$ cat config.mk
export PLATFORM = asap7
export DESIGN_NAME = mem_arbiter
export DESIGN_NICKNAME = d
export VERILOG_FILES = /design/src/rtl/mem_arbiter.sv
export SDC_FILE = /design/constraint.sdc
export NUM_CORES = 1
export LEC_CHECK = 0
export ABC_AREA = 0
export ABC_CLOCK_PERIOD_IN_PS = 290
export BUFFER_PORTS_ARGS = -buffer_cell BUFx4_ASAP7_75t_R
export CAP_MARGIN = 20
export CORE_MARGIN = 2
export CORE_UTILIZATION = 40
export CORNER = BC
export CTS_CLUSTER_DIAMETER = 40
export DETAILED_ROUTE_END_ITERATION = 8
export PLACE_DENSITY = 0.68
export SYNTH_ARGS = -nofsm -noshare
export SYNTH_HDL_FRONTEND = slang
export SYNTH_SLANG_ARGS = --single-unit
$ cat constraint.sdc
# times in ps, capacitances in fF
create_clock -name phi1 -period 290 [get_ports phi1]
set_clock_uncertainty 20 [all_clocks]
set_input_delay 58 -clock phi1 [delete_from_list [all_inputs] [get_ports phi1]]
set_output_delay 58 -clock phi1 [all_outputs]
set_load 5 [all_outputs]
$ cat src/rtl/mem_arbiter.sv
// Shared-bus arbiter between a fetcher and an execute unit, with a sprite DMA
// engine that copies a 256-byte page to the OAM data port when DMA_TRIG is written.
module mem_arbiter #(
    parameter int                    ADDR_WIDTH = 16,
    parameter int                    REG_WIDTH  = 8,
    parameter logic [ADDR_WIDTH-1:0] DMA_TRIG   = 16'h4014,
    parameter logic [ADDR_WIDTH-1:0] OAM_DATA   = 16'h2004
) (
    input  logic                  phi1,
    input  logic                  reset,
    input  logic                  f_req,
    input  logic [ADDR_WIDTH-1:0] f_addr,
    input  logic                  e_req,
    input  logic                  e_wr,
    input  logic [ADDR_WIDTH-1:0] e_addr,
    input  logic [REG_WIDTH-1:0]  e_wdata,
    input  logic [REG_WIDTH-1:0]  mem_rdata,
    output logic [ADDR_WIDTH-1:0] mem_addr,
    output logic                  mem_wr,
    output logic [REG_WIDTH-1:0]  mem_wdata,
    output logic                  f_gnt,
    output logic                  e_gnt,
    output logic                  cpu_stall,
    output logic                  dma_busy
);

    typedef enum logic [2:0] {
        IDLE,
        ALIGN,
        ALIGN2,
        DMA_RD,
        DMA_WR
    } state_t;

    state_t               state;
    logic                 odd;
    logic [7:0]           idx;
    logic [7:0]           idx_next;
    logic [REG_WIDTH-1:0] page;
    logic [REG_WIDTH-1:0] dma_data;
    logic [REG_WIDTH-1:0] wdata_q;

    assign idx_next = idx + 8'd1;

    // In DMA_WR the write data is the byte captured on entry; otherwise the registered CPU data.
    assign mem_wdata = (state == DMA_WR) ? dma_data : wdata_q;

    always_ff @(posedge phi1 or posedge reset) begin
        if (reset) begin
            state     <= IDLE;
            odd       <= 1'b0;
            idx       <= 8'd0;
            page      <= '0;
            dma_data  <= '0;
            wdata_q   <= '0;
            mem_addr  <= '0;
            mem_wr    <= 1'b0;
            f_gnt     <= 1'b0;
            e_gnt     <= 1'b0;
            cpu_stall <= 1'b0;
            dma_busy  <= 1'b0;
        end else begin
            odd      <= ~odd;
            f_gnt    <= 1'b0;
            e_gnt    <= 1'b0;
            mem_addr <= '0;
            mem_wr   <= 1'b0;
            wdata_q  <= '0;
            case (state)
                IDLE: begin
                    if (e_req) begin
                        e_gnt <= 1'b1;
                        if (e_wr && (e_addr == DMA_TRIG)) begin
                            // Trigger write is swallowed: it only latches the source page.
                            page      <= e_wdata;
                            idx       <= 8'd0;
                            state     <= ALIGN;
                            cpu_stall <= 1'b1;
                            dma_busy  <= 1'b1;
                        end else begin
                            mem_addr <= e_addr;
                            mem_wr   <= e_wr;
                            wdata_q  <= e_wr ? e_wdata : '0;
                        end
                    end else if (f_req) begin
                        f_gnt    <= 1'b1;
                        mem_addr <= f_addr;
                    end
                end
                ALIGN: begin
                    if (odd) begin
                        state <= ALIGN2;
                    end else begin
                        state    <= DMA_RD;
                        mem_addr <= ADDR_WIDTH'({page, idx});
                    end
                end
                ALIGN2: begin
                    state    <= DMA_RD;
                    mem_addr <= ADDR_WIDTH'({page, idx});
                end
                DMA_RD: begin
                    state    <= DMA_WR;
                    dma_data <= mem_rdata;
                    mem_addr <= OAM_DATA;
                    mem_wr   <= 1'b1;
                end
                DMA_WR: begin
                    idx <= idx_next;
                    if (idx == 8'hFF) begin
                        state     <= IDLE;
                        cpu_stall <= 1'b0;
                        dma_busy  <= 1'b0;
                    end else begin
                        // idx wraps inside its own 8 bits, so the page byte is never disturbed.
                        state    <= DMA_RD;
                        mem_addr <= ADDR_WIDTH'({page, idx_next});
                    end
                end
                default: state <= IDLE;
            endcase
        end
    end

endmodule

* Word level (Yosys, flattened, before mapping)
Index checks and enable logic that the tools add are counted.
** Operators by class
- Bitwise operators :: 1
- $lt $le $gt $ge :: 0
- Divide/modulo/power cells :: 0
- Multipliers :: 0
- Eq/ne operators :: 9
- Shift-type cells :: 0
- Reductions and logical operators :: 7
- Add/subtract/negate cells :: 1
- Muxes and demuxes :: 31
** Operators by type and width (number)
- 2-to-1 mux 16 bit :: 5
- one-hot mux 16 bit (5 select lines) :: 1
- 2-to-1 mux 8 bit :: 7
- == test 16 x 15 -> 1 bit (second input constant) :: 1
- one-hot mux 8 bit (2 select lines) :: 1
- one-hot mux 3 bit (5 select lines) :: 1
- 2-to-1 mux 1 bit :: 11
- adder 8 x 1 -> 8 bit (second input constant) :: 1
- == test 8 bit (second input constant) :: 1
- == test 3 x 2 -> 1 bit (second input constant) :: 2
- 2-to-1 mux 3 bit :: 2
- AND reduction 3 bit :: 2
- inequality test 2 bit (second input constant) :: 2
- one-hot mux 1 bit (2 select lines) :: 2
- AND reduction 4 bit :: 1
- == test 3 x 1 -> 1 bit (second input constant) :: 1
- == test 3 bit (second input constant) :: 1
- zero test 3 bit :: 1
- 2-to-1 mux 2 bit :: 1
- inequality test 2 x 1 -> 1 bit (second input constant) :: 1
- AND reduction 2 bit :: 1
- nonzero test 2 bit :: 1
- logical AND 1 bit :: 1
- NOT 1 bit :: 1
** Storage, ports and cells
- Output and inout bits :: 29
- ROM bits :: 0
- Register bits after elaboration :: 56
- Input port bits :: 53
- Latch bits :: 0
- Memory bits (writable) :: 0
- Memories kept :: 0

* Longest topological paths before layout
Gate-level depths: netlist (run 1).
- Depth after elaboration :: 5
- Depth in mapped cells :: 9
- Mapped depth without buffers :: 5

* Worst setup path before layout (run 1)
Ideal clock, no wire load.
- Path kind :: in2reg
- Start :: input port e_addr[10]
- End :: register page[0]
- Required time :: 255.4 ps
- Arrival time :: 213.3 ps
- Library setup time :: 14.6 ps
- Slack :: 42.1 ps
- Stages on the path :: 7
- Path through :: OR4x1 OR5x1 OR5x1 BUFx6f BUFx12f NAND2x1 OA21x2
** Between the ends
- Word-level cells in the longest chain between the ends :: 3
** Ends and longest elaborated chain
- start: declaration :: RTL line 15 : input logic [ADDR_WIDTH-1:0] e_addr,
- == test 16 x 15 -> 1 bit :: RTL line 73 : if (e_wr && (e_addr == DMA_TRIG)) begin
- logical AND 1 bit :: RTL line 73
- AND reduction 3 bit (no source line)
- end signal: assignment :: RTL line 75 : page <= e_wdata;
- end: declaration :: RTL line 39 : logic [REG_WIDTH-1:0] page;
Every way passes these cells.
A chain may end at the register's enable or synchronous reset.

* Worst setup path in the final report (run 1)
- Start :: register state[2]
- End :: output port mem_wdata[6]
** Between the ends
- Word-level cells in the longest chain between the ends :: 2
** Ends and longest elaborated chain
- start: declaration :: RTL line 35 : state_t state;
- start signal: assignment :: RTL line 50 : state <= IDLE;
- start signal: assignment :: RTL line 77 : state <= ALIGN;
- start signal: assignment :: RTL line 92 : state <= ALIGN2;
- == test 3 bit :: RTL line 46 : assign mem_wdata = (state == DMA_WR) ? dma_data : wdata_q;
- 2-to-1 mux 8 bit :: RTL line 46
- end: declaration :: RTL line 20 : output logic [REG_WIDTH-1:0] mem_wdata,
Every way passes these cells.

==> results of run 1 <==
-- cell families after synthesis --
logic type	share of synthesized area (%)
simple gates	16.9
buf+inv	9.48
xor+xnor	0.799
flops	52.9
compound gates	19.8
other cells	0.109
-- power breakdown --
part	switching (mW)	internal (mW)	leakage, nW	total [mW]
clock network	0.0968	0.0542	0.609	0.151
logic	0.289	0.297	19.8	0.586
registers	0.0513	0.375	6.39	0.426
-- worst max-delay path, delay by kind of cell (launching register included) --
family	cells	cell delay, ps
flops	1	62
simple gates	2	59
buf+inv	1	24
compound gates	1	9
-- metrics by stage --
stage                     setup slack [ps]  power (mW)  utilization (%)  cell area [um^2]  hold slack, ps
after global placement                22.5        1.01             53.6              51.8            9.85
final                                 12.4        1.16             54.6              52.7            5.92
after floorplan                       42.1       0.874                -              42.5            8.58
after CTS                             10.8        1.17             54.6              52.7            5.76
after global routing                 0.639        1.21             54.6              52.7            2.25
after detailed placement              20.9        1.02             53.6              51.8            10.1
-- area by class of cell --
class | count | area (um^2)
Multi-Input combinational cell | 144 | 15.0
Sequential cell | 56 | 21.2
Tap cell | 72 | 2.10
Inverter | 51 | 2.23
Timing Repair Buffer | 88 | 8.88
Clock inverter | 2 | 0.204
Fill cell | 529 | 43.8
Clock buffer | 6 | 0.598
Tie cell | 56 | 2.45
-- per-layer routing --
layer	GRT usage [%]	share of wire, %	vias to the layer above
M1	-	-	1110
M2	12.9	36	1588
M3	10.7	44	222
M4	3.18	14	48
M5	2.02	4.7	0
M6	0	0	0
M7	0	0	-
-- placed cells by master, fill, tap and decap left out, types with 7 or more instances in the layout --
master	instances
AND2x2	21
AO21x1	18
BUFx3	7
AND3x1	9
NAND2x1	18
TIEHIx1	56
OA21x2	19
BUFx4	81
AO222x2	10
DFFASRHQNx1	56
OR2x2	7
AOI21x1	9
INVx1	51
-- state kept, by name, indices dropped and copies added, names as in the netlist, 3 cells and up --
| signal | count |
|---|---|
| dma_data | 8 |
| mem_addr | 16 |
| wdata_q | 8 |
| state | 3 |
| idx | 8 |
| page | 8 |
-- worst paths after layout --
path / end / slack, ps / cells past startpoint
min in group asynchronous: page[1]$_DFFE_PP0P_ / 30 / 3
setup / recovery: mem_wdata[6] / 12 / 4
max in group asynchronous: mem_addr[2]$_DFF_PP0_ / 184 / 3
setup reg to reg: mem_addr[8]$_DFF_PP0_ / 47 / 5
hold reg to reg: odd$_DFF_PP0_ / 10 / 0
hold / removal: mem_addr[1]$_DFF_PP0_ / 6 / 2
==> impl_metrics.env, run 1 <==
export IMPL_status="complete, no violations"
export IMPL_layout_drive_gt1_share_pct=39.0
export IMPL_cts_hold_buf=0
export IMPL_io_pins=82
export IMPL_drt_iter0_drc=98
export IMPL_worstSetupPathType="reg -> out"
export IMPL_max_slew_margin_rel_pct=57.1
export IMPL_vdd_drop_max_mv=5.52
export IMPL_crit_required_ps=212
export IMPL_synth_seq_cells=56
export IMPL_routed_wl_um=938
export IMPL_drc=0
export IMPL_hold_viol_final=0
export IMPL_cp_arrival_ps=200
export IMPL_crit_path_end_kind="output port"
export IMPL_cts_setup_buffers=2
export IMPL_cts_repair_resized=0
export IMPL_worstPathCellList="NOR2x1 > AND2x2 > AOI21x1 > BUFx4"
export IMPL_netlist_instances=269
export IMPL_clock_path_buffers=2
export IMPL_track_usage_pct=5.85
export IMPL_p_leak_nw=26.8
export IMPL_wl_m2_um=340
export IMPL_die_h_um=14.0
export IMPL_n_antenna_cell=0
export IMPL_rsz0062_at_grt="no"
export IMPL_detail_route_wl_per_cell_um=1.97
export IMPL_cap_violations=0
export IMPL_cts_root_buf="BUFx2"
export IMPL_maxClockFrequency_ghz=3.60
export IMPL_post_route_period_util_pct=95.7
export IMPL_core_um2=96.6
export IMPL_portBuffers=81
export IMPL_start_kind="register"
export IMPL_synth_top_cell_area_share_pct=52.9
export IMPL_wl_m3_um=417
export IMPL_avgSynthCellArea_um2=0.149
export IMPL_hp_start="f_addr[1]"
export IMPL_detail_route_antenna_nets=0
export IMPL_async_flop_share_pct=100
export IMPL_worst_pin_slew_ps=137
export IMPL_crit_start="state[2]$_DFFE_PP0P_"
export IMPL_wl_m4_um=136
export IMPL_die_area_um2=196
export IMPL_cts_buffers=5
export IMPL_synth_cell_area_um2=40.1
export IMPL_htreeDepth=2
export IMPL_cpMaxStageDelayCell="DFFASRHQNx1"
export IMPL_path_max_fanout=9
export IMPL_gp_congestion=0.526
export IMPL_vias=2968
export IMPL_grt_max_degree=57
export IMPL_area_growth_pct=31.4
export IMPL_grt_ovfl_total=0
export IMPL_start_util_pct=41.5
export IMPL_cts_tree="done"
export IMPL_synth_area_leaders="DFFASRHQNx1, INVx1, OA21x2, AND2x2, AO222x2"
export IMPL_r2r_start="idx[0]$_DFFE_PP0P_"
export IMPL_path_clk_slew_ps=40
export IMPL_finalCriticalPeriod_ps=278
export IMPL_yosys_area_top_type="DFFASRHQNx1"
export IMPL_synthTopCellsByCount="DFFASRHQNx1, INVx1, AND2x2"
export IMPL_synth_distinct_cells=27
export IMPL_firstDrtPassIters=4
export IMPL_vias_per_cell=6.25
export IMPL_rows=36
export IMPL_slew_violations=0
export IMPL_grt_pass1_vias=2709
export IMPL_dp_cells=465
export IMPL_yosysMostFrequentCell="DFFASRHQNx1"
export IMPL_min_path_type="in -> reg"
export IMPL_stdcell_count=475
export IMPL_cts_sinks=56
export IMPL_p_per_area_mw_per_mm2=22100
export IMPL_fin_nets=455
export IMPL_dpl_hpwl_um=734
export IMPL_setup_violations=0
export IMPL_grt_pass1_wl_mm=1.47
export IMPL_ys_flop_type="DFFASRHQNx1"
export IMPL_die_w_um=14.0
export IMPL_clk_latency_ps=45
export IMPL_seq_area_frac_synth_pct=52.9
export IMPL_fin_tns_setup_ps=0
export IMPL_max_stage_delay_ps=62
export IMPL_synth_warning_count=1
Power figures use the tool's default switching activity.
==> run 2: changes to the inputs <==
==> constraint.sdc (replaced) <==
# times in ps, capacitances in fF
create_clock -name phi1 -period 290 [get_ports phi1]
set_clock_uncertainty 20 [all_clocks]
set_input_delay 29 -clock phi1 [delete_from_list [all_inputs] [get_ports phi1]]
set_output_delay 29 -clock phi1 [all_outputs]
set_load 5 [all_outputs]
==> impl_metrics.env, run 2 (synthesized netlist as in run 1, its figures left out) <==
export IMPL_status="complete, no violations"
export IMPL_final_common_cell="BUFx2"
export IMPL_dpl_cell_area_um2=51.8
export IMPL_die_w_um=14.0
export IMPL_largest_reg_flops=16
export IMPL_vdd_drop_max_mv=5.77
export IMPL_hold_slack_ps=0.942
export IMPL_grt_max_degree=57
export IMPL_fin_tns_setup_ps=0
export IMPL_htreeDepth=2
export IMPL_grt_pass1_wl_mm=1.61
export IMPL_rsz0062_at_grt="no"
export IMPL_final_area_um2=58.3
export IMPL_gp_congestion=0.540
export IMPL_path_clk_slew_ps=36
export IMPL_drc=0
export IMPL_cap_violations=0
export IMPL_hold_viol_final=0
export IMPL_start_kind="register"
export IMPL_slew_violations=0
export IMPL_cts_tree="done"
export IMPL_die_area_um2=196
export IMPL_setup_violations=0
export IMPL_area_growth_pct=45.4
export IMPL_min_path_type="in -> async"
export IMPL_n_antenna_cell=0
export IMPL_cts_sinks=56
export IMPL_vias=3325
export IMPL_p_leak_nw=30.1
export IMPL_dpl_hpwl_um=749
export IMPL_drt_iter0_drc=124
export IMPL_rows=36
export IMPL_die_h_um=14.0
export IMPL_cts_setup_buffers=0
export IMPL_portBuffers=81
export IMPL_detail_route_wl_per_cell_um=1.82
export IMPL_cts_repair_resized=0
export IMPL_cts_buffers=5
export IMPL_firstDrtPassIters=2
export IMPL_clk_latency_ps=45
export IMPL_layout_drive_gt1_share_pct=48.9
export IMPL_vias_per_cell=6.01
export IMPL_grt_ovfl_total=0
export IMPL_cp_arrival_ps=224
export IMPL_grt_pass1_vias=3156
export IMPL_start_util_pct=41.5
export IMPL_io_pins=82
export IMPL_worst_pin_slew_ps=137
export IMPL_core_um2=96.6
export IMPL_worstSetupPathType="reg -> out"
export IMPL_finalCriticalPeriod_ps=273
export IMPL_maxClockFrequency_ghz=3.66
export IMPL_crit_required_ps=241
export IMPL_fin_nets=533
export IMPL_dp_cells=465
export IMPL_max_slew_margin_rel_pct=57.3
export IMPL_regMostFlops="mem_addr"
export IMPL_track_usage_pct=6.28
export IMPL_r2r_cells=6
export IMPL_routed_wl_mm=1.01
export IMPL_post_route_period_util_pct=94.3
export IMPL_stdcell_count=553
export IMPL_cts_root_buf="BUFx2"
export IMPL_fill_cells=532
export IMPL_detail_route_antenna_nets=0
export IMPL_path_max_fanout=10
export IMPL_crit_path_end_kind="output port"
export IMPL_p_per_area_mw_per_mm2=21000
export IMPL_final_cell_mix="BUFx2, BUFx4, DFFASRHQNx1, TIEHIx1, INVx1"
export IMPL_clock_path_buffers=2
==> run 2: power breakdown <==
part | total (mW) | switching, mW | leakage (nW) | internal (mW)
clock network | 0.145 | 0.0914 | 0.538 | 0.0538
registers | 0.437 | 0.0613 | 6.39 | 0.375
logic | 0.641 | 0.297 | 23.2 | 0.344
total | 1.22 | 0.450 | 30.1 | 0.773
==> run 2: repair_timing <==
action | in CTS | in global routing
endpoints found under the hold margin | 40 | 0
setup endpoints to repair | 0 | 0
hold buffers | 80 | 0
==> run 2: final cells by class <==
cell class / count / area, um^2 / share of cell area (%)
tie: 56 / 2.45 / 4.20
sequential: 56 / 21.2 / 36.4
multi-input combinational: 144 / 15.0 / 25.8
timing repair buffer: 166 / 14.5 / 24.9
tap: 72 / 2.10 / 3.60
clock buffer: 7 / 0.671 / 1.15
inverter: 51 / 2.23 / 3.82
clock inverter: 1 / 0.0729 / 0.125
==> run 2: critical path, cell delays in order (launching register included) <==
cell and delay [ps]:
DFFASRHQNx1 66, NAND2x1 25, NOR2x1 30, AND2x2 26, AOI21x1 9, BUFx4 24
==> run 2: routing by layer <==
layer / share of wire (%) / wire length, um / up-vias / global-route usage (%)
M7: 0 / 0 / - / 0
M6: 0 / 0 / 0 / 0
M5: 4.1 / 41 / 0 / 1.89
M4: 13 / 127 / 38 / 2.92
M3: 48 / 483 / 249 / 12.6
M2: 35 / 357 / 1772 / 13.3
M1: - / - / 1266 / -
==> run 2: path summary, 6_finish.rpt <==
path,start,endpoint,slack [ps]
min in group phi1,e_req,e_gnt$_DFF_PP0_,4
worst max-delay path,state[0]$_DFFE_PP0P_,mem_wdata[6],17
max in group asynchronous,reset,mem_addr[7]$_DFF_PP0_,213
worst min-delay path,reset,page[7]$_DFFE_PP0P_,0.9
worst max register to register,idx[0]$_DFFE_PP0P_,mem_addr[15]$_DFF_PP0_,37
worst min register to register,odd$_DFF_PP0_,odd$_DFF_PP0_,10
==> run 2: metrics by stage <==
stage	util (%)	total power [mW]	setup WS [ps]
6_report	60.4	1.22	16.5
5_1_grt	60.4	1.26	6.20
4_1_cts	60.4	1.23	16.8
3_5_place_dp	53.6	1.02	51.5
3_3_place_gp	53.6	1.01	53.3
2_1_floorplan	-	0.874	61.1
==> run 3: changes to the inputs <==
--- a/config.mk
+++ b/config.mk
@@ -6,7 +6,7 @@
 export NUM_CORES = 1
 export LEC_CHECK = 0
 export ABC_AREA = 0
-export ABC_CLOCK_PERIOD_IN_PS = 290
+export ABC_CLOCK_PERIOD_IN_PS = 343
 export BUFFER_PORTS_ARGS = -buffer_cell BUFx4_ASAP7_75t_R
 export CAP_MARGIN = 20
 export CORE_MARGIN = 2
==> constraint.sdc (replaced) <==
# times in ps, capacitances in fF
create_clock -name phi1 -period 343 [get_ports phi1]
set_clock_uncertainty 20 [all_clocks]
set_input_delay 34.3 -clock phi1 [delete_from_list [all_inputs] [get_ports phi1]]
set_output_delay 34.3 -clock phi1 [all_outputs]
set_load 5 [all_outputs]
==> impl_metrics.env, run 3 (synthesized netlist as in run 1, its figures left out) <==
export IMPL_status="complete, no violations"
export IMPL_crit_required_ps=289
export IMPL_fin_nets=516
export IMPL_cts_sinks=56
export IMPL_io_pins=82
export IMPL_cts_root_buf="BUFx2"
export IMPL_dp_cells=462
export IMPL_n_antenna_cell=0
export IMPL_grt_pass1_wl_mm=1.55
export IMPL_crit_path_end_kind="output port"
export IMPL_min_path_type="in -> reg"
export IMPL_area_growth_pct=42.1
export IMPL_grt_max_degree=35
export IMPL_start_kind="register"
export IMPL_finalCriticalPeriod_ps=308
export IMPL_grtUsagem2_pct=12.8
export IMPL_use_m4_pct=2.82
export IMPL_cts_repair_resized=0
export IMPL_fin_tns_setup_ps=0
export IMPL_rsz0062_at_grt="no"
export IMPL_hold_viol_final=0
export IMPL_portBuffers=81
export IMPL_drt_iter0_drc=64
export IMPL_die_w_um=14.0
export IMPL_htreeDepth=2
export IMPL_rows=36
export IMPL_stdcell_count=536
export IMPL_track_usage_pct=6.07
export IMPL_fin_util_pct=59.0
export IMPL_start_util_pct=41.5
export IMPL_fill_cells=497
export IMPL_die_area_um2=196
export IMPL_clock_path_buffers=2
export IMPL_cp_arrival_ps=254
export IMPL_cts_buffers=5
export IMPL_cpMaxStageDelayCell="DFFASRHQNx1"
export IMPL_setup_slack_ps=34.8
export IMPL_maxClockFrequency_ghz=3.24
export IMPL_grt_pass1_vias=3027
export IMPL_routed_wl_mm=1.00
export IMPL_grt_ovfl_total=0
export IMPL_setup_violations=0
export IMPL_layout_drive_gt1_share_pct=47.0
export IMPL_p_leak_nw=29.0
export IMPL_top_usage_layer="M2"
export IMPL_regMostFlops="mem_addr"
export IMPL_vias_per_cell=6.12
export IMPL_post_route_period_util_pct=89.9
export IMPL_cts_tree="done"
export IMPL_worstSetupPathType="reg -> out"
export IMPL_core_um2=96.6
export IMPL_detail_route_antenna_nets=0
export IMPL_vias=3278
export IMPL_gp_congestion=0.536
export IMPL_cap_violations=0
export IMPL_worst_pin_slew_ps=150
export IMPL_p_per_area_mw_per_mm2=17600
export IMPL_max_slew_margin_rel_pct=53.0
export IMPL_clk_latency_ps=45
export IMPL_vdd_drop_max_mv=4.95
export IMPL_detail_route_wl_per_cell_um=1.87
export IMPL_path_max_fanout=20
export IMPL_largest_reg_flops=16
export IMPL_drc=0
export IMPL_use_m3_pct=12.1
export IMPL_final_common_cell="BUFx4"
export IMPL_final_cell_mix="BUFx4, BUFx2, DFFASRHQNx1, TIEHIx1, INVx1"
export IMPL_worstPathCellList="NAND2x1 > NOR2x1 > AND2x2 > AOI21x1 > BUFx4"
export IMPL_dpl_hpwl_um=754
export IMPL_slew_violations=0
export IMPL_die_h_um=14.0
export IMPL_path_clk_slew_ps=40
export IMPL_place_ws_ps=71.3
export IMPL_max_stage_delay_ps=67
export IMPL_firstDrtPassIters=4
## run 3: changes by cell type in the layout (fill, tap and decap cells not counted)
| cell | change |
|---|---|
| INVx5 | +2 |
| BUFx3 | -4 |
| BUFx6f | +1 |
| BUFx12 | -1 |
| BUFx2 | -15 |
## run 3: what timing repair did
| action | 4_1_cts | 5_1_grt |
|---|---|---|
| endpoints found under the hold margin | 36 | 4 |
| setup endpoints to repair | 0 | 0 |
| setup buffers | 0 | 0 |
| hold buffers | 62 | 4 |
## run 3: final timing paths
path	end	from	slack [ps]	cells after the start
setup / recovery	mem_wdata[4]	state[0]$_DFFE_PP0P_	35	5
hold / removal	mem_addr[3]$_DFF_PP0_	f_addr[3]	0.4	3
setup reg to reg	mem_addr[9]$_DFF_PP0_	state[0]$_DFFE_PP0P_	74	6
hold reg to reg	odd$_DFF_PP0_	odd$_DFF_PP0_	10	0
max in group asynchronous	idx[4]$_DFFE_PP0P_	reset	225	3
min in group asynchronous	wdata_q[1]$_DFF_PP0_	reset	4	2
## run 3: worst max-delay path: cells and delay by family (launching register included)
kind	cells	cell delay, ps
AO/OA/AOI/OAI	1	9
buffers and inverters	1	24
flip-flops	1	67
AND/OR/NAND/NOR	3	102
## run 3: power breakdown
part	total, mW	internal, mW	switching (mW)
Sequential	0.369	0.317	0.0516
Combinational	0.523	0.277	0.247
Clock	0.113	0.0278	0.0847
Total	1.00	0.622	0.383
## run 3: final cells by class
| cell class | count | area, um^2 | share of cell area, % |
|---|---|---|---|
| tie | 56 | 2.45 | 4.30 |
| clock buffer | 5 | 0.365 | 0.639 |
| inverter | 51 | 2.23 | 3.91 |
| clock inverter | 3 | 0.277 | 0.486 |
| multi-input combinational | 144 | 15.0 | 26.4 |
| tap | 72 | 2.10 | 3.68 |
| timing repair buffer | 149 | 13.3 | 23.4 |
| sequential | 56 | 21.2 | 37.2 |
## run 3: per-stage QoR
step,power (mW),hold WS (ps),area [um^2]
3_5_place_dp,0.858,10.1,51.6
5_1_grt,1.04,0.118,57.0
2_1_floorplan,0.739,8.58,42.5
6_report,1.00,0.426,57.0
3_3_place_gp,0.854,9.94,51.6
4_1_cts,1.01,0.215,56.7
## run 3: layer usage
metal	vias up	wire [um]	part of all wire [%]
M4	40	125	12
M7	-	0	0
M6	0	0	0
M5	0	43	4.3
M1	1232	-	-
M2	1784	356	36
M3	222	475	47
